Note: the PDK is modified. The flow below ran on ASAP7 with modified .lib files, in which the cells' delays, pin capacitances and power were randomly rescaled. The results are therefore not those of the original ASAP7. The other PDK files (.lef, .gds, wire RC) are unchanged.

File: config.mk
export PLATFORM = asap7
export DESIGN_NAME = stage_seq
export DESIGN_NICKNAME = d
export VERILOG_FILES = /design/src/rtl/stage_seq_pkg.sv /design/src/rtl/stage_phase_cnt.sv /design/src/rtl/stage_seq.sv
export SDC_FILE = /design/constraint.sdc
export NUM_CORES = 1
export LEC_CHECK = 0
export BC_NLDM_LIB_FILES = /design/modified/asap7sc7p5t_AO_RVT_FF_nldm_211120.lib /design/modified/asap7sc7p5t_INVBUF_RVT_FF_nldm_220122.lib /design/modified/asap7sc7p5t_OA_RVT_FF_nldm_211120.lib /design/modified/asap7sc7p5t_SIMPLE_RVT_FF_nldm_211120.lib /design/modified/asap7sc7p5t_SEQ_RVT_FF_nldm_220123.lib
export BUFFER_PORTS_ARGS = -buffer_cell BUFx2_ASAP7_75t_R
export CAP_MARGIN = 20
export CORE_AREA = 1.5 1.5 7.3 7.5
export CORNER = BC
export CTS_BUF_LIST = BUFx2_ASAP7_75t_R
export DETAILED_ROUTE_END_ITERATION = 8
export DIE_AREA = 0 0 8.8 9
export PLACE_DENSITY = 0.81
export SLEW_MARGIN = 20
export SYNTH_ARGS = -nofsm -noshare
export SYNTH_HDL_FRONTEND = slang
export SYNTH_SLANG_ARGS = --single-unit
export TNS_END_PERCENT = 1
File: constraint.sdc
# times in ps, capacitances in fF
create_clock -name clk -period 363 [get_ports clk]
set_input_delay 72.6 -clock clk [delete_from_list [all_inputs] [get_ports clk]]
set_output_delay 72.6 -clock clk [all_outputs]
set_load 0.5 [all_outputs]
File: src/rtl/stage_seq_pkg.sv
// Shared types and constants for the stage sequencer: state encoding and phase-index sizing.
// Phase counts are clamped to MAX_PHASES when turned into a last-phase index.
package stage_seq_pkg;

  typedef enum logic [1:0] {
    ST_WAIT  = 2'd0,
    ST_FETCH = 2'd1,
    ST_EXEC  = 2'd2
  } state_t;

  localparam int MAX_PHASES = 8;
  localparam int PH_W       = 3;

  function automatic logic [PH_W-1:0] phase_limit(input int phases);
    int n;
    n = (phases > MAX_PHASES) ? MAX_PHASES : phases;
    return PH_W'(n - 1);
  endfunction

endpackage

File: src/rtl/stage_phase_cnt.sv
// Loadable phase counter shared by fetch and execute; last flags phase == limit.
// Updates on the falling edge, one step per non-stalled period; load wins over advance.
module stage_phase_cnt
  import stage_seq_pkg::*;
(
  input  logic            clk,
  input  logic            rst,
  input  logic            load,
  input  logic            adv,
  input  logic [PH_W-1:0] limit,
  output logic [PH_W-1:0] phase,
  output logic            last
);

  always_ff @(negedge clk or posedge rst) begin
    if (rst) begin
      phase <= '0;
    end else if (load) begin
      phase <= '0;
    end else if (adv) begin
      phase <= phase + 1'b1;
    end
  end

  assign last = (phase == limit);

endmodule

File: src/rtl/stage_seq.sv
// Stage sequencer: WAIT -> FETCH(0..F-1) -> EXEC(0..E-1) -> repeat/halt, one phase per period, stall freezes.
// Falling-edge state; outputs are registers or state decodes. STAGE_SEQ_STEP_EN adds step_mode.
module stage_seq
  import stage_seq_pkg::*;
#(
  parameter int FETCH_PHASES = 2,
  parameter int EXEC_PHASES  = 2,
  parameter int CNT_W        = 16
) (
  input  logic                    clk,
  input  logic                    rst,
  input  logic                    run,
  input  logic                    halt,
  input  logic                    stall,
`ifdef STAGE_SEQ_STEP_EN
  input  logic                    step_mode,
`endif
  output logic                    waits,
  output logic [FETCH_PHASES-1:0] fetch,
  output logic [EXEC_PHASES-1:0]  exec,
  output logic                    busy,
  output logic                    retire,
  output logic [CNT_W-1:0]        retired_cnt
);

  localparam logic [PH_W-1:0] FETCH_LIM = phase_limit(FETCH_PHASES);
  localparam logic [PH_W-1:0] EXEC_LIM  = phase_limit(EXEC_PHASES);

  state_t          state, state_nxt;
  logic            halt_pend;
  logic            retire_nxt;
  logic            ph_load, ph_adv, ph_last;
  logic [PH_W-1:0] ph_limit, phase;
  logic            step;

`ifdef STAGE_SEQ_STEP_EN
  assign step = step_mode;
`else
  assign step = 1'b0;
`endif

  assign ph_limit = (state == ST_EXEC) ? EXEC_LIM : FETCH_LIM;

  stage_phase_cnt u_phase (
    .clk   (clk),
    .rst   (rst),
    .load  (ph_load),
    .adv   (ph_adv),
    .limit (ph_limit),
    .phase (phase),
    .last  (ph_last)
  );

  // The counter is held at zero in WAIT so FETCH(0) starts cleanly.
  always_comb begin
    state_nxt  = state;
    retire_nxt = 1'b0;
    ph_load    = 1'b0;
    ph_adv     = 1'b0;
    case (state)
      ST_WAIT: begin
        ph_load = 1'b1;
        if (run) state_nxt = ST_FETCH;
      end
      ST_FETCH: begin
        if (!stall) begin
          if (ph_last) begin
            state_nxt = ST_EXEC;
            ph_load   = 1'b1;
          end else begin
            ph_adv = 1'b1;
          end
        end
      end
      ST_EXEC: begin
        if (!stall) begin
          if (ph_last) begin
            retire_nxt = 1'b1;
            ph_load    = 1'b1;
            state_nxt  = (halt_pend || halt || step) ? ST_WAIT : ST_FETCH;
          end else begin
            ph_adv = 1'b1;
          end
        end
      end
      default: begin
        state_nxt = ST_WAIT;
        ph_load   = 1'b1;
      end
    endcase
  end

  always_ff @(negedge clk or posedge rst) begin
    if (rst) begin
      state       <= ST_WAIT;
      halt_pend   <= 1'b0;
      retire      <= 1'b0;
      retired_cnt <= '0;
    end else begin
      state  <= state_nxt;
      retire <= retire_nxt;
      if (retire_nxt) retired_cnt <= retired_cnt + 1'b1;
      // Clearing on WAIT entry wins over a halt seen on that same edge.
      if (state != ST_WAIT) begin
        if (state_nxt == ST_WAIT) halt_pend <= 1'b0;
        else if (halt)            halt_pend <= 1'b1;
      end
    end
  end

  always_comb begin
    fetch = '0;
    exec  = '0;
    for (int i = 0; i < FETCH_PHASES; i++)
      fetch[i] = (state == ST_FETCH) && (phase == PH_W'(i));
    for (int i = 0; i < EXEC_PHASES; i++)
      exec[i] = (state == ST_EXEC) && (phase == PH_W'(i));
  end

  assign waits = (state == ST_WAIT);
  assign busy  = ~waits;

endmodule

File: asap7_excerpts/config.mk
# Some lines of asap7/config.mk
# A value set with ?= is a default, which the design's own settings replace.
export DONT_USE_CELLS          = *x1p*_ASAP7* *xp*_ASAP7*
export DONT_USE_CELLS          += SDF* ICG*
export IO_PLACER_H             ?= M4
export IO_PLACER_V             ?= M5
export MIN_ROUTING_LAYER       ?= M2
export MIN_CLK_ROUTING_LAYER   ?= M4
export MAX_ROUTING_LAYER       ?= M7
File: asap7_excerpts/tech.lef
# Some lines of asap7/lef/asap7_tech_1x_201209.lef
LAYER M2
  TYPE ROUTING ;
  DIRECTION HORIZONTAL ;
  WIDTH 0.018 ;
  PITCH 0.045 0.036 ;
END M2
LAYER M3
  TYPE ROUTING ;
  DIRECTION VERTICAL ;
  PITCH 0.036 ;
  WIDTH 0.018 ;
END M3
LAYER M4
  TYPE ROUTING ;
  DIRECTION HORIZONTAL ;
  PITCH 0.048 ;
  WIDTH 0.024 ;
END M4
LAYER M5
  TYPE ROUTING ;
  DIRECTION VERTICAL ;
  PITCH 0.048 ;
  WIDTH 0.024 ;
END M5
LAYER M6
  TYPE ROUTING ;
  DIRECTION HORIZONTAL ;
  PITCH 0.064 ;
  WIDTH 0.032 ;
END M6
LAYER M7
  TYPE ROUTING ;
  DIRECTION VERTICAL ;
  PITCH 0.064 ;
  WIDTH 0.032 ;
  TYPE ROUTING ;
  DIRECTION VERTICAL ;
END M7
# Some lines of asap7/lef/asap7sc7p5t_28_R_1x_220121a.lef
SITE asap7sc7p5t
  CLASS CORE ;
  SIZE 0.054 BY 0.270 ;
END asap7sc7p5t
File: asap7_excerpts/setRC.tcl
# Some lines of asap7/setRC.tcl
# Resistance in kohm and capacitance in fF, per um of wire. Final timing uses extracted values instead.
set_layer_rc -layer M2 -resistance 4.62311E-02 -capacitance 1.84542E-01
set_layer_rc -layer M3 -resistance 3.63251E-02 -capacitance 1.53955E-01
set_layer_rc -layer M4 -resistance 2.03083E-02 -capacitance 1.89434E-01
set_layer_rc -layer M5 -resistance 1.93005E-02 -capacitance 1.71593E-01
set_layer_rc -layer M6 -resistance 1.18619E-02 -capacitance 1.76146E-01
set_layer_rc -layer M7 -resistance 1.25311E-02 -capacitance 1.47030E-01
set_wire_rc -signal -resistance 3.23151E-02 -capacitance 1.73323E-01
set_wire_rc -clock -resistance 5.13971E-02 -capacitance 1.44549E-01
File: asap7_excerpts/modified/cells.lib
/* Modified .lib (not the original ASAP7 values) */
/* Excerpt of the modified library that the flow read. It holds, for a selection of cell families,
   the type with the most instances after synthesis of the first run. The tables are samples, cut to
   their first index points. Units and nominal conditions, the same in each file, are given once.
   Everything else is left out. */
/* /design/modified/asap7sc7p5t_AO_RVT_FF_nldm_211120.lib (modified) */
library (asap7sc7p5t_AO_RVT_FF_nldm_211120) {
  delay_model : table_lookup;
  capacitive_load_unit (1,ff);
  leakage_power_unit : "1pW";
  time_unit : "1ps";
  voltage_unit : "1V";
  input_threshold_pct_fall : 50;
  input_threshold_pct_rise : 50;
  nom_voltage : 0.77;
  output_threshold_pct_fall : 50;
  output_threshold_pct_rise : 50;
  slew_lower_threshold_pct_fall : 10;
  slew_lower_threshold_pct_rise : 10;
  slew_upper_threshold_pct_fall : 90;
  slew_upper_threshold_pct_rise : 90;
  lu_table_template (delay_template_7x7_x1) {
    variable_1 : input_net_transition;
    variable_2 : total_output_net_capacitance;
  }
  cell (AO21x1_ASAP7_75t_R) {
    area : 0.08748;
    leakage_power () {
      value : 64.7919;
    }
    pin (Y) {
      direction : output;
      function : "(A1 * A2) + (B)";
      max_capacitance : 46.08;
      timing () {
        related_pin : "A1";
        timing_sense : positive_unate;
        timing_type : combinational;
        cell_rise (delay_template_7x7_x1) {
          index_1 ("5, 10, 20");
          index_2 ("0.72, 1.44");
          values ( \
            "16.9816, 20.1143", \
            "18.1907, 21.3286", \
            "20.1927, 23.388" \
          );
        }
      }
    }
    pin (A1) {
      direction : input;
      capacitance : 0.688209;
    }
    pin (A2) {
      direction : input;
      capacitance : 0.703932;
    }
    pin (B) {
      direction : input;
      capacitance : 0.704254;
    }
  }
}
/* /design/modified/asap7sc7p5t_INVBUF_RVT_FF_nldm_220122.lib (modified) */
library (asap7sc7p5t_INVBUF_RVT_FF_nldm_211120) {
  lu_table_template (delay_template_7x7_x1) {
    variable_1 : input_net_transition;
    variable_2 : total_output_net_capacitance;
  }
  power_lut_template (power_template_7x7_x1) {
    variable_1 : input_transition_time;
    variable_2 : total_output_net_capacitance;
  }
  cell (BUFx6f_ASAP7_75t_R) {
    area : 0.1458;
    leakage_power () {
      value : 164.386;
    }
    pin (Y) {
      direction : output;
      function : "A";
      max_capacitance : 184.32;
      timing () {
        related_pin : "A";
        timing_sense : positive_unate;
        timing_type : combinational;
        cell_rise (delay_template_7x7_x1) {
          index_1 ("5, 10, 20");
          index_2 ("2.88, 5.76, 11.52");
          values ( \
            "19.7879, 22.7946, 27.994", \
            "22.5767, 25.5682, 30.7224", \
            "27.064, 30.0902, 35.2667" \
          );
        }
      }
    }
    pin (A) {
      direction : input;
      capacitance : 1.74644;
    }
  }
  cell (INVx1_ASAP7_75t_R) {
    area : 0.04374;
    leakage_power () {
      value : 29.6807;
    }
    pin (Y) {
      direction : output;
      function : "!A";
      max_capacitance : 46.08;
      timing () {
        related_pin : "A";
        timing_sense : negative_unate;
        timing_type : combinational;
        cell_rise (delay_template_7x7_x1) {
          index_1 ("5, 10, 20");
          index_2 ("0.72, 1.44");
          values ( \
            "6.48656, 8.95298", \
            "8.33247, 11.0532", \
            "10.9448, 14.5588" \
          );
        }
      }
      internal_power () {
        related_pin : "A";
        rise_power (power_template_7x7_x1) {
          index_1 ("5, 10");
          index_2 ("0.72, 1.44, 2.88");
          values ( \
            "0.134258, 0.138273, 0.141568", \
            "0.129267, 0.131684, 0.13413" \
          );
        }
      }
    }
    pin (A) {
      direction : input;
      capacitance : 0.875156;
    }
  }
}
/* /design/modified/asap7sc7p5t_OA_RVT_FF_nldm_211120.lib (modified) */
library (asap7sc7p5t_OA_RVT_FF_nldm_211120) {
  lu_table_template (delay_template_7x7_x1) {
    variable_1 : input_net_transition;
    variable_2 : total_output_net_capacitance;
  }
  cell (OAI21x1_ASAP7_75t_R) {
    area : 0.11664;
    leakage_power () {
      value : 72.3439;
    }
    pin (Y) {
      direction : output;
      function : "(!A1 * !A2) + (!B)";
      max_capacitance : 46.08;
      timing () {
        related_pin : "A1";
        timing_sense : negative_unate;
        timing_type : combinational;
        cell_rise (delay_template_7x7_x1) {
          index_1 ("5, 10, 20");
          index_2 ("0.72, 1.44");
          values ( \
            "10.6737, 13.3561", \
            "12.7813, 15.4216", \
            "16.2987, 19.5643" \
          );
        }
      }
    }
    pin (A1) {
      direction : input;
      capacitance : 1.53662;
    }
    pin (A2) {
      direction : input;
      capacitance : 1.33786;
    }
    pin (B) {
      direction : input;
      capacitance : 1.70982;
    }
  }
}
/* /design/modified/asap7sc7p5t_SIMPLE_RVT_FF_nldm_211120.lib (modified) */
library (asap7sc7p5t_SIMPLE_RVT_FF_nldm_250407) {
  lu_table_template (delay_template_7x7) {
    variable_1 : input_net_transition;
    variable_2 : total_output_net_capacitance;
  }
  power_lut_template (power_template_7x7) {
    variable_1 : input_transition_time;
    variable_2 : total_output_net_capacitance;
  }
  cell (AND2x2_ASAP7_75t_R) {
    area : 0.08748;
    cell_leakage_power : 76.7672;
    leakage_power () {
      value : 76.7672;
    }
    pin (Y) {
      direction : output;
      function : "(A * B)";
      max_capacitance : 92.16;
      timing () {
        related_pin : "A";
        timing_sense : positive_unate;
        timing_type : combinational;
        cell_rise (delay_template_7x7) {
          index_1 ("5, 10, 20");
          index_2 ("1.44, 2.88");
          values ( \
            "15.8326, 18.5436", \
            "16.8894, 19.5978", \
            "18.7754, 21.4982" \
          );
        }
      }
    }
    pin (A) {
      direction : input;
      capacitance : 0.695598;
    }
    pin (B) {
      direction : input;
      capacitance : 0.709724;
    }
  }
  cell (NAND2x2_ASAP7_75t_R) {
    area : 0.1458;
    cell_leakage_power : 189.861;
    leakage_power () {
      value : 189.861;
    }
    pin (Y) {
      direction : output;
      function : "(!A) + (!B)";
      max_capacitance : 92.16;
      timing () {
        related_pin : "A";
        timing_sense : negative_unate;
        timing_type : combinational;
        cell_rise (delay_template_7x7) {
          index_1 ("5, 10");
          index_2 ("1.44, 2.88");
          values ( \
            "9.55077, 12.0526", \
            "11.5923, 14.1093" \
          );
        }
      }
    }
    pin (A) {
      direction : input;
      capacitance : 3.04368;
    }
    pin (B) {
      direction : input;
      capacitance : 3.22155;
    }
  }
  cell (NOR2x1_ASAP7_75t_R) {
    area : 0.08748;
    cell_leakage_power : 61.4697;
    leakage_power () {
      value : 61.4697;
    }
    pin (Y) {
      direction : output;
      function : "(!A * !B)";
      max_capacitance : 46.08;
      timing () {
        related_pin : "A";
        timing_sense : negative_unate;
        timing_type : combinational;
        cell_rise (delay_template_7x7) {
          index_1 ("5, 10, 20");
          index_2 ("0.72, 1.44");
          values ( \
            "12.5619, 16.0593", \
            "14.8183, 18.4274", \
            "17.7253, 22.0283" \
          );
        }
      }
    }
    pin (A) {
      direction : input;
      capacitance : 1.15481;
    }
    pin (B) {
      direction : input;
      capacitance : 1.17044;
    }
  }
  cell (OR5x1_ASAP7_75t_R) {
    area : 0.11664;
    cell_leakage_power : 71.3921;
    leakage_power () {
      value : 71.3921;
    }
    pin (Y) {
      direction : output;
      function : "(A) + (B) + (C) + (D) + (E)";
      max_capacitance : 46.08;
      timing () {
        related_pin : "A";
        timing_sense : positive_unate;
        timing_type : combinational;
        cell_rise (delay_template_7x7) {
          index_1 ("5, 10");
          index_2 ("0.72, 1.44, 2.88");
          values ( \
            "12.8043, 15.092, 19.2434", \
            "14.4268, 16.7142, 20.8756" \
          );
        }
      }
    }
    pin (A) {
      direction : input;
      capacitance : 0.828316;
    }
    pin (B) {
      direction : input;
      capacitance : 0.762818;
    }
    pin (C) {
      direction : input;
      capacitance : 0.759892;
    }
    pin (D) {
      direction : input;
      capacitance : 0.760485;
    }
    pin (E) {
      direction : input;
      capacitance : 0.820008;
    }
  }
  cell (TIEHIx1_ASAP7_75t_R) {
    area : 0.04374;
    cell_leakage_power : 1.06376;
    leakage_power () {
      value : 1.06376;
    }
    pin (H) {
      direction : output;
      function : "1";
    }
  }
  cell (XNOR2x1_ASAP7_75t_R) {
    area : 0.17496;
    cell_leakage_power : 126.821;
    leakage_power () {
      value : 126.821;
    }
    pin (Y) {
      direction : output;
      function : "(A * B) + (!A * !B)";
      max_capacitance : 46.08;
      timing () {
        related_pin : "A";
        timing_sense : non_unate;
        timing_type : combinational;
        cell_rise (delay_template_7x7) {
          index_1 ("5, 10, 20");
          index_2 ("0.72, 1.44, 2.88");
          values ( \
            "13.8631, 17.5673, 24.6855", \
            "16.7955, 20.4299, 27.5423", \
            "21.4257, 25.9313, 33.5312" \
          );
        }
      }
      internal_power () {
        related_pin : "B";
        rise_power (power_template_7x7) {
          index_1 ("5, 10");
          index_2 ("0.72, 1.44");
          values ( \
            "0.943887, 0.947898", \
            "0.932165, 0.937753" \
          );
        }
      }
    }
    pin (A) {
      direction : input;
      capacitance : 1.84934;
    }
    pin (B) {
      direction : input;
      capacitance : 1.86916;
    }
  }
}
/* /design/modified/asap7sc7p5t_SEQ_RVT_FF_nldm_220123.lib (modified) */
library (asap7sc7p5t_SEQ_RVT_FF_nldm_220123) {
  lu_table_template (delay_template_7x7) {
    variable_1 : input_net_transition;
    variable_2 : total_output_net_capacitance;
  }
  power_lut_template (passive_power_template_7x1) {
    variable_1 : input_transition_time;
  }
  cell (DFFASRHQNx1_ASAP7_75t_R) {
    area : 0.37908;
    leakage_power () {
      value : 167.79;
    }
    pin (QN) {
      direction : output;
      function : "IQN";
      max_capacitance : 46.08;
      timing () {
        related_pin : "CLK";
        timing_sense : non_unate;
        timing_type : rising_edge;
        cell_rise (delay_template_7x7) {
          index_1 ("5, 10, 20");
          index_2 ("0.72, 1.44");
          values ( \
            "50.2437, 55.0471", \
            "52.3042, 57.1214", \
            "55.9868, 60.8045" \
          );
        }
      }
    }
    pin (CLK) {
      direction : input;
      capacitance : 0.649066;
      internal_power () {
        when : "(!D * !RESETN * !SETN * !QN)";
        rise_power (passive_power_template_7x1) {
          index_1 ("5, 10");
          values ( \
            "0.38133, 0.375812" \
          );
        }
      }
    }
    pin (D) {
      direction : input;
      capacitance : 0.804223;
    }
    pin (RESETN) {
      direction : input;
      capacitance : 1.03575;
    }
    pin (SETN) {
      direction : input;
      capacitance : 1.50215;
    }
    ff (IQN,IQNN) {
      clear : "!SETN";
      clocked_on : "CLK";
      next_state : "!D";
      preset : "!RESETN";
    }
  }
}
Results with the modified .lib:
== The excerpt's cells in the synthesized netlist of the first run ==
Cells by type
  INVx1: count 25, area of all instances 1.094 µm²
  DFFASRHQNx1: count 23, area of all instances 8.719 µm²
  AND2x2: count 9, area of all instances 0.787 µm²
  XNOR2x1: count 6, area of all instances 1.050 µm²
  OR5x1: count 6, area of all instances 0.700 µm²
  OAI21x1: count 4, area of all instances 0.467 µm²
  AO21x1: count 4, area of all instances 0.350 µm²
  NOR2x1: count 4, area of all instances 0.350 µm²
  BUFx6f: count 3, area of all instances 0.437 µm²
  NAND2x2: count 1, area of all instances 0.146 µm²
  TIEHIx1: count 1, area of all instances 0.044 µm²
  types not in the excerpt (19): count 34, area of all instances 4.097 µm²
  total: count 120, area of all instances 18.240 µm²

Results with the modified .lib:
==> flow_summary.html, run 1 <==
<table>
<tr><th>Metric</th><th>Value</th></tr>
<tr><th colspan="2">Worst setup path</th></tr>
<tr><td>Kind of cell adding the most delay to the critical path</td><td>buffers and inverters</td></tr>
<tr><td>Required time of the critical path</td><td>290 ps</td></tr>
<tr><td>Cell with the most instances on the worst path</td><td>BUFx3_ASAP7_75t_R</td></tr>
<tr><td>Kind of capture point of the worst setup path</td><td>primary output</td></tr>
<tr><td>Biggest fanout along the worst timing path</td><td>4</td></tr>
<tr><td>WS Path Type</td><td>flop to primary output</td></tr>
<tr><td>CP Data Arrival Time</td><td>447 ps</td></tr>
<tr><td>Buffers and inverters on the worst path</td><td>3</td></tr>
<tr><td>Master of the slowest instance on the critical path</td><td>DFFASRHQNx1_ASAP7_75t_R</td></tr>
<tr><td>Slowest cell delay on critical path</td><td>73 ps</td></tr>
<tr><td>Critical-path cell list</td><td>BUFx3 &gt; NAND2x2 &gt; INVx2 &gt; BUFx3</td></tr>
<tr><td>Worst Setup Start Kind</td><td>flop</td></tr>
<tr><th colspan="2">Clock network</th></tr>
<tr><td>Clock Root Buffer</td><td>BUFx2_ASAP7_75t_R</td></tr>
<tr><td>Clock Latency Late Sink</td><td>96 ps</td></tr>
<tr><td>Longest Clk Path Bufs</td><td>2</td></tr>
<tr><td>Sink Count</td><td>23</td></tr>
<tr><td>Clock-pin slew of the registers on the worst-case setup and hold paths</td><td>21 ps</td></tr>
<tr><td>Num CTS Buffers</td><td>3</td></tr>
<tr><td>Deepest level of the CTS H-tree</td><td>1</td></tr>
<tr><td>CTS tree</td><td>built</td></tr>
<tr><td>Post-CTS Hold Fix Bufs</td><td>0</td></tr>
<tr><th colspan="2">Timing</th></tr>
<tr><td>Final worst clock skew</td><td>11.9 ps</td></tr>
<tr><td>Final worst-path setup slack</td><td>-157 ps</td></tr>
<tr><td>Count of final setup violators</td><td>24</td></tr>
<tr><td>Headroom to the max-slew limit</td><td>77.3%</td></tr>
<tr><td>RSZ-0062 raised after global routing</td><td>true</td></tr>
<tr><td>Actual slew at the worst max-slew pin</td><td>72.5 ps</td></tr>
<tr><td>Final hold viol count</td><td>0</td></tr>
<tr><td>Accumulated negative setup slack</td><td>-2558 ps</td></tr>
<tr><td>Max-slew violations</td><td>0</td></tr>
<tr><th colspan="2">Logic synthesis</th></tr>
<tr><td>Synthesized cell area</td><td>18.2 µm²</td></tr>
<tr><td>Cell types occupying the most area after synthesis</td><td>DFFASRHQNx1_ASAP7_75t_R, INVx1_ASAP7_75t_R, XNOR2x1_ASAP7_75t_R</td></tr>
<tr><td>Share of async-settable or async-resettable flops after synthesis</td><td>100%</td></tr>
<tr><td>Fraction of post-synthesis cell area in the top cell type by area</td><td>47.8%</td></tr>
<tr><td>Cell types with the highest counts after synthesis</td><td>INVx1_ASAP7_75t_R, DFFASRHQNx1_ASAP7_75t_R, AND2x2_ASAP7_75t_R</td></tr>
<tr><td>Flip-flop and latch count after synthesis</td><td>23</td></tr>
<tr><td>Leading register cell type out of synthesis</td><td>DFFASRHQNx1_ASAP7_75t_R</td></tr>
<tr><td>Mean cell area of the mapped netlist</td><td>0.152 µm²</td></tr>
<tr><td>Number of warnings issued by yosys</td><td>1</td></tr>
<tr><td>Cell type with the highest aggregate area in the netlist</td><td>DFFASRHQNx1_ASAP7_75t_R</td></tr>
<tr><td>Library cell with the highest instance count after synthesis</td><td>INVx1_ASAP7_75t_R</td></tr>
<tr><td>Sequential area share after synthesis</td><td>47.8%</td></tr>
<tr><td>Number of instances in the synthesized netlist</td><td>120</td></tr>
<tr><td>Synth unique cells</td><td>30</td></tr>
<tr><th colspan="2">Power and ir drop</th></tr>
<tr><td>Power, Total</td><td>393 µW</td></tr>
<tr><td>Lkg Pwr</td><td>0.0125 µW</td></tr>
<tr><td>Worst IR Drop VDD</td><td>11.0 mV</td></tr>
<tr><td>Logic gate share of total power</td><td>42.9%</td></tr>
<tr><td>Switch share</td><td>43.3%</td></tr>
<tr><td>Internal portion of total power</td><td>223 µW</td></tr>
<tr><td>Clock network fraction of design power</td><td>24.8%</td></tr>
<tr><td>Pwr Density</td><td>14800 nW/µm²</td></tr>
<tr><td>Fraction of power consumed by sequential logic</td><td>32.3%</td></tr>
<tr><td>Switching power summed over all nets</td><td>170 µW</td></tr>
<tr><th colspan="2">Global routing</th></tr>
<tr><td>First-pass GRT wire length</td><td>656 µm</td></tr>
<tr><td>Maximum number of pins on one net before global-route repair</td><td>24</td></tr>
<tr><td>Via count of the first global-routing pass</td><td>1526</td></tr>
<tr><td>GR Overflow Total</td><td>0</td></tr>
<tr><td>Overall routing resource usage</td><td>6.41%</td></tr>
<tr><th colspan="2">Route</th></tr>
<tr><td>Initial detailed-routing violation count</td><td>36</td></tr>
<tr><td>Post-route DRC violation count</td><td>0</td></tr>
<tr><td>Detailed-route vias per instance</td><td>5.50</td></tr>
<tr><td>Detailed Routing Iterations Pass 1</td><td>2</td></tr>
<tr><td>Routed via count</td><td>1464</td></tr>
<tr><td>Post-route ant nets</td><td>0</td></tr>
<tr><td>Overall routed net length</td><td>389 µm</td></tr>
<tr><td>Routed length per instance</td><td>1.46 µm</td></tr>
<tr><th colspan="2">Run</th></tr>
<tr><td>Number of max-cap violations</td><td>0</td></tr>
<tr><th colspan="2">Placement</th></tr>
<tr><td>Inst Count DP</td><td>237</td></tr>
<tr><td>Detailed placer's ending HPWL</td><td>283 µm</td></tr>
<tr><td>Final GP Congestion</td><td>0.511</td></tr>
<tr><td>Post-place instance area</td><td>24.6 µm²</td></tr>
<tr><td>Port Buffer Count</td><td>27</td></tr>
<tr><th colspan="2">Cells and area</th></tr>
<tr><td>Number of nets in the layout</td><td>230</td></tr>
<tr><td>Area growth from synthesis to layout</td><td>45.7%</td></tr>
<tr><td>Post-route design area</td><td>26.6 µm²</td></tr>
<tr><td>Final Util</td><td>81.1%</td></tr>
<tr><td>Fillers</td><td>161</td></tr>
<tr><td>Post-layout instance count excluding filler cells</td><td>266</td></tr>
<tr><td>Fraction of layout cells with a size suffix above 1</td><td>45.1%</td></tr>
<tr><td>Antenna diode count</td><td>0</td></tr>
<tr><th colspan="2">Floorplan</th></tr>
<tr><td># IOs</td><td>28</td></tr>
<tr><td>Die Span X</td><td>8.80 µm</td></tr>
<tr><td>Floorplan die area</td><td>79.2 µm²</td></tr>
<tr><td>Core Rows</td><td>21</td></tr>
<tr><td>Die span in y</td><td>9 µm</td></tr>
<tr><td>Starting utilization of the core area</td><td>55.7%</td></tr>
<tr><td>Core ar.</td><td>32.8 µm²</td></tr>
<tr><th colspan="2">Worst hold path</th></tr>
<tr><td>Path class of the lowest-slack min-delay path</td><td>flop to flop</td></tr>
<tr><th colspan="2">Status</th></tr>
<tr><td>Violations in the final reports</td><td>negative setup slack</td></tr>
<tr><td>Result of the run</td><td>finished, violations left</td></tr>
</table>
stage by stage:
| stage | hold WS (ps) | worst slack (ps) |
|---|---|---|
| floorplan | 63.9 | -70.4 |
| global placement | 78.6 | -106 |
| detailed placement | 78.4 | -110 |
| CTS | 75.7 | -154 |
| global route | 75.8 | -166 |
| finish | 75.7 | -157 |
power groups by stage:
stage / registers (µW) / clock network [µW] / logic (µW)
5_1_grt: 128 / 106 / 176
2_1_floorplan: 134 / 25.1 / 92.9
3_3_place_gp: 129 / 25.1 / 147
6_report: 127 / 97.7 / 169
4_1_cts: 127 / 98.2 / 165
3_5_place_dp: 129 / 25.1 / 149
state kept, by name (all words and copies together) (netlist names):
name,count
halt_pend,1
retire,1
retired_cnt,16
state,2
u_phase.phase,3
worst reg2reg max path: cells and delay by family, from the launching register on:
| family | cells | stage delay, ps |
|---|---|---|
| AO/OA/AOI/OAI | 1 | 14 |
| AND/OR/NAND/NOR | 3 | 97 |
| flip-flops | 1 | 77 |
| buffers and inverters | 2 | 90 |
repair_timing:
| action | 4_1_cts | 5_1_grt |
|---|---|---|
| hold endpoints to repair | 0 | 0 |
| endpoints found under the setup margin | 31 | 23 |
| setup buffers | 2 | 1 |
| pin swaps | 3 | 0 |
| resized for setup | 27 | 1 |
logic make-up (layout without fill, tap and decap cells):
kind of cell,Yosys count,after routing,synth area share [%]
other cells,1,23,0.240
xor+xnor,12,12,11.0
flops,23,23,47.8
buf+inv,29,111,8.87
compound gates,12,12,7.03
simple gates,43,43,25.0
cell type report:
class | instances | area, µm² | share of cell area [%]
flip-flops and latches | 23 | 8.72 | 32.8
multi-input cells | 67 | 8.03 | 30.2
repair buffers | 60 | 5.25 | 19.7
well taps | 42 | 1.22 | 4.61
inverters | 24 | 1.08 | 4.06
clock inverters | 24 | 1.05 | 3.95
tie cells | 23 | 1.01 | 3.78
clock buffers | 3 | 0.219 | 0.823
metal layers:
metal / wire, µm / track usage, %
M5: 23 / 3.06
M3: 212 / 14.4
M4: 39 / 3.00
M2: 114 / 10.9
M6: 0 / 0
M7: 0 / 0
placed cells by master, fill, tap and decap left out:
cell and count:
AND2x2_ASAP7_75t_R 9, AND3x1_ASAP7_75t_R 2, AND4x2_ASAP7_75t_R 4, AND5x1_ASAP7_75t_R 1, AO21x1_ASAP7_75t_R 4, AO22x1_ASAP7_75t_R 1, AO32x1_ASAP7_75t_R 1, AOI21x1_ASAP7_75t_R 1
BUFx2_ASAP7_75t_R 7, BUFx3_ASAP7_75t_R 55, BUFx6f_ASAP7_75t_R 1, DFFASRHQNx1_ASAP7_75t_R 23, INVx1_ASAP7_75t_R 46, INVx2_ASAP7_75t_R 2, NAND2x2_ASAP7_75t_R 2, NOR2x1_ASAP7_75t_R 4
NOR3x2_ASAP7_75t_R 1, OA21x2_ASAP7_75t_R 1, OAI21x1_ASAP7_75t_R 4, OR2x2_ASAP7_75t_R 3, OR2x4_ASAP7_75t_R 1, OR2x6_ASAP7_75t_R 1, OR3x1_ASAP7_75t_R 1, OR3x2_ASAP7_75t_R 3
OR3x4_ASAP7_75t_R 2, OR4x1_ASAP7_75t_R 2, OR4x2_ASAP7_75t_R 1, OR5x1_ASAP7_75t_R 4, OR5x2_ASAP7_75t_R 2, TIEHIx1_ASAP7_75t_R 23, XNOR2x1_ASAP7_75t_R 6, XNOR2x2_ASAP7_75t_R 5
XOR2x2_ASAP7_75t_R 1
path summary, 6_finish.rpt:
kind / from / to / slack, ps / cells after the start
max in group asynchronous: rst / retired_cnt[7] / 138 / 3
setup reg to reg: u_phase.phase[1] / retired_cnt[13] / 62 / 6
setup / recovery: state[1] / waits / -157 / 4
hold reg to reg: state[0] / retire / 76 / 1
min in group asynchronous: rst / retired_cnt[6] / 196 / 3
hold / removal: state[0] / retire / 76 / 1
(Power assumes the default switching activity.)
==> inputs of run 2 (changes only) <==
--- a/config.mk
+++ b/config.mk
@@ -14,6 +14,7 @@
 export DETAILED_ROUTE_END_ITERATION = 8
 export DIE_AREA = 0 0 8.8 9
 export PLACE_DENSITY = 0.81
+export RECOVER_POWER = 25
 export SLEW_MARGIN = 20
 export SYNTH_ARGS = -nofsm -noshare
 export SYNTH_HDL_FRONTEND = slang
Results with the modified .lib:
==> run 2 against run 1 <==
Against the previous run:
- sequential cell count is the same
- largest power group unchanged
- global-route usage is the same
- critical endpoint unchanged
- clock power is essentially flat
- combinational power is essentially flat
- the run still ends with negative setup slack unresolved
- sequential share of layout area grew 0.090 points
==> flow_summary.html, run 2 (synthesized netlist as in run 1, its figures left out) <==
<table>
<tr><th>Metric</th><th>Value</th></tr>
<tr><th colspan="2">Status</th></tr>
<tr><td>Result of the run</td><td>finished, violations left</td></tr>
<tr><td>Violations in the final reports</td><td>negative setup slack</td></tr>
<tr><th colspan="2">Global routing</th></tr>
<tr><td>GRT Max-Usage Layer</td><td>M3</td></tr>
<tr><td>M3 usage in global routing</td><td>14.4%</td></tr>
<tr><td>Overall routing resource usage</td><td>6.41%</td></tr>
<tr><td>GR Overflow Total</td><td>0</td></tr>
<tr><td>M4 routing resource usage after global routing</td><td>3.00%</td></tr>
<tr><td>First-pass GRT wire length</td><td>656 µm</td></tr>
<tr><td>Maximum number of pins on one net before global-route repair</td><td>24</td></tr>
<tr><td>M2 Usage GRT</td><td>10.9%</td></tr>
<tr><td>Via count of the first global-routing pass</td><td>1526</td></tr>
<tr><th colspan="2">Placement</th></tr>
<tr><td>Detailed placer's ending HPWL</td><td>283 µm</td></tr>
<tr><td>Inst Count DP</td><td>237</td></tr>
<tr><td>Final GP Congestion</td><td>0.511</td></tr>
<tr><td>Port Buffer Count</td><td>27</td></tr>
<tr><th colspan="2">Timing</th></tr>
<tr><td>Accumulated negative setup slack</td><td>-2556 ps</td></tr>
<tr><td>Final worst-path setup slack</td><td>-157 ps</td></tr>
<tr><td>Count of final setup violators</td><td>24</td></tr>
<tr><td>RSZ-0062 raised after global routing</td><td>true</td></tr>
<tr><td>Worst-case hold slack</td><td>75.7 ps</td></tr>
<tr><td>Final worst clock skew</td><td>11.8 ps</td></tr>
<tr><td>Final hold viol count</td><td>0</td></tr>
<tr><td>Headroom to the max-slew limit</td><td>50.0%</td></tr>
<tr><td>Actual slew at the worst max-slew pin</td><td>160 ps</td></tr>
<tr><td>Max-slew violations</td><td>0</td></tr>
<tr><th colspan="2">Cells and area</th></tr>
<tr><td>Area growth from synthesis to layout</td><td>45.3%</td></tr>
<tr><td>Commonest non-fill, non-tap cell in the layout</td><td>BUFx3_ASAP7_75t_R</td></tr>
<tr><td>Fillers</td><td>163</td></tr>
<tr><td>Flip-flop count of the largest register, all copies and words added</td><td>16</td></tr>
<tr><td>Post-layout instance count excluding filler cells</td><td>266</td></tr>
<tr><td>Largest Register</td><td>retired_cnt</td></tr>
<tr><td>Top flop regs</td><td>retired_cnt (16), u_phase.phase (3), state (2)</td></tr>
<tr><td>Number of nets in the layout</td><td>230</td></tr>
<tr><td>Antenna diode count</td><td>0</td></tr>
<tr><td>Fraction of layout cells with a size suffix above 1</td><td>45.1%</td></tr>
<tr><td>Commonest cells after routing, fill and taps aside</td><td>BUFx3_ASAP7_75t_R, INVx1_ASAP7_75t_R, DFFASRHQNx1_ASAP7_75t_R, TIEHIx1_ASAP7_75t_R, AND2x2_ASAP7_75t_R</td></tr>
<tr><td>Final Util</td><td>80.9%</td></tr>
<tr><th colspan="2">Route</th></tr>
<tr><td>Routed via count</td><td>1455</td></tr>
<tr><td>Post-route ant nets</td><td>0</td></tr>
<tr><td>WL M3</td><td>210 µm</td></tr>
<tr><td>Detailed Routing Iterations Pass 1</td><td>2</td></tr>
<tr><td>Routed length per instance</td><td>1.46 µm</td></tr>
<tr><td>M4 wire length</td><td>37 µm</td></tr>
<tr><td>Post-route DRC violation count</td><td>0</td></tr>
<tr><td>Initial detailed-routing violation count</td><td>34</td></tr>
<tr><td>Overall routed net length</td><td>388 µm</td></tr>
<tr><td>Detailed-route vias per instance</td><td>5.47</td></tr>
<tr><td>M2 wire length</td><td>116 µm</td></tr>
<tr><th colspan="2">Power and ir drop</th></tr>
<tr><td>Internal portion of total power</td><td>223 µW</td></tr>
<tr><td>Logic gate share of total power</td><td>42.9%</td></tr>
<tr><td>Lkg Pwr</td><td>0.0125 µW</td></tr>
<tr><td>Pwr Density</td><td>14800 nW/µm²</td></tr>
<tr><td>Fraction of power consumed by sequential logic</td><td>32.3%</td></tr>
<tr><td>Worst IR Drop VDD</td><td>11.0 mV</td></tr>
<tr><td>Clock network fraction of design power</td><td>24.8%</td></tr>
<tr><td>Switch share</td><td>43.3%</td></tr>
<tr><td>Switching power summed over all nets</td><td>170 µW</td></tr>
<tr><th colspan="2">Floorplan</th></tr>
<tr><td>Core Rows</td><td>21</td></tr>
<tr><td># IOs</td><td>28</td></tr>
<tr><td>Floorplan die area</td><td>79.2 µm²</td></tr>
<tr><td>Starting utilization of the core area</td><td>55.7%</td></tr>
<tr><td>Core ar.</td><td>32.8 µm²</td></tr>
<tr><td>Die span in y</td><td>9 µm</td></tr>
<tr><td>Die Span X</td><td>8.80 µm</td></tr>
<tr><th colspan="2">Clock network</th></tr>
<tr><td>Num CTS Buffers</td><td>3</td></tr>
<tr><td>Clock Root Buffer</td><td>BUFx2_ASAP7_75t_R</td></tr>
<tr><td>Clock-pin slew of the registers on the worst-case setup and hold paths</td><td>21 ps</td></tr>
<tr><td>CTS tree</td><td>built</td></tr>
<tr><td>Longest Clk Path Bufs</td><td>2</td></tr>
<tr><td>Deepest level of the CTS H-tree</td><td>1</td></tr>
<tr><td>Sink Count</td><td>23</td></tr>
<tr><td>Post-CTS Hold Fix Bufs</td><td>0</td></tr>
<tr><td>Clock Latency Late Sink</td><td>97 ps</td></tr>
<tr><th colspan="2">Worst setup path</th></tr>
<tr><td>Kind of capture point of the worst setup path</td><td>primary output</td></tr>
<tr><td>Required time of the critical path</td><td>290 ps</td></tr>
<tr><td>Worst Setup Start Kind</td><td>flop</td></tr>
<tr><td>CP Data Arrival Time</td><td>447 ps</td></tr>
<tr><td>WS Path Type</td><td>flop to primary output</td></tr>
<tr><td>Biggest fanout along the worst timing path</td><td>4</td></tr>
<tr><td>Cell depth of the worst flop-to-flop path</td><td>6</td></tr>
<tr><th colspan="2">Run</th></tr>
<tr><td>Number of max-cap violations</td><td>0</td></tr>
<tr><th colspan="2">Worst hold path</th></tr>
<tr><td>Path class of the lowest-slack min-delay path</td><td>flop to flop</td></tr>
<tr><td>Cell depth of the worst hold path</td><td>1</td></tr>
</table>
==> run 2: cell count changes in the layout (fill, tap and decap cells not counted) <==
| cell | previous run | this run |
|---|---|---|
| BUFx6f_ASAP7_75t_R | 1 | 0 |
| BUFx2_ASAP7_75t_R | 7 | 8 |
==> run 2: layout make-up <==
type | instances | area (µm²) | share of cell area [%]
clock inverters | 24 | 1.05 | 3.96
flip-flops and latches | 23 | 8.72 | 32.9
repair buffers | 60 | 5.18 | 19.5
clock buffers | 3 | 0.219 | 0.825
multi-input cells | 67 | 8.03 | 30.3
inverters | 24 | 1.08 | 4.07
tie cells | 23 | 1.01 | 3.80
well taps | 42 | 1.22 | 4.62
==> run 2: repair_timing <==
| item | 4_1_cts | 5_1_grt |
|---|---|---|
| setup buffers | 2 | 1 |
| resized for setup | 27 | 1 |
| gates cloned | 0 | 0 |
| endpoints found under the setup margin | 31 | 23 |
| pin swaps | 3 | 0 |
==> run 2: final timing paths <==
path	slack [ps]	startpoint	to
setup / recovery	-157	state[1]	waits
hold / removal	76	state[0]	retire
setup reg to reg	63	u_phase.phase[1]	retired_cnt[13]
hold reg to reg	76	state[0]	retire
max in group asynchronous	103	rst	retired_cnt[7]
min in group asynchronous	219	rst	state[0]
==> run 2: critical path, cell delays in order (launching register included) <==
cell and delay (ps):
DFFASRHQNx1_ASAP7_75t_R 73, BUFx3_ASAP7_75t_R 44, NAND2x2_ASAP7_75t_R 20, INVx2_ASAP7_75t_R 9
BUFx3_ASAP7_75t_R 23
==> run 2: stage by stage <==
| step | total power, µW | area, µm² | setup slack, ps |
|---|---|---|---|
| 6_report | 393 | 26.5 | -157 |
| 5_1_grt | 410 | 26.5 | -166 |
| 4_1_cts | 389 | 26.5 | -154 |
| 2_1_floorplan | 252 | 19.3 | -70.4 |
| 3_5_place_dp | 304 | 24.6 | -110 |
| 3_3_place_gp | 301 | 24.6 | -106 |
==> run 2: metal layers <==
layer | share of wire, % | vias to the layer above
M1 | - | 563
M2 | 30 | 769
M3 | 54 | 97
M4 | 9.5 | 26
M5 | 5.9 | 0
M6 | 0 | 0
M7 | 0 | -
==> run 2: power groups by stage <==
stage	clock, µW	sequential, µW	combinational, µW
CTS	98.2	127	165
detailed placement	25.1	129	149
global placement	25.1	129	147
finish	97.7	127	169
floorplan	25.1	134	92.9
global route	106	128	176
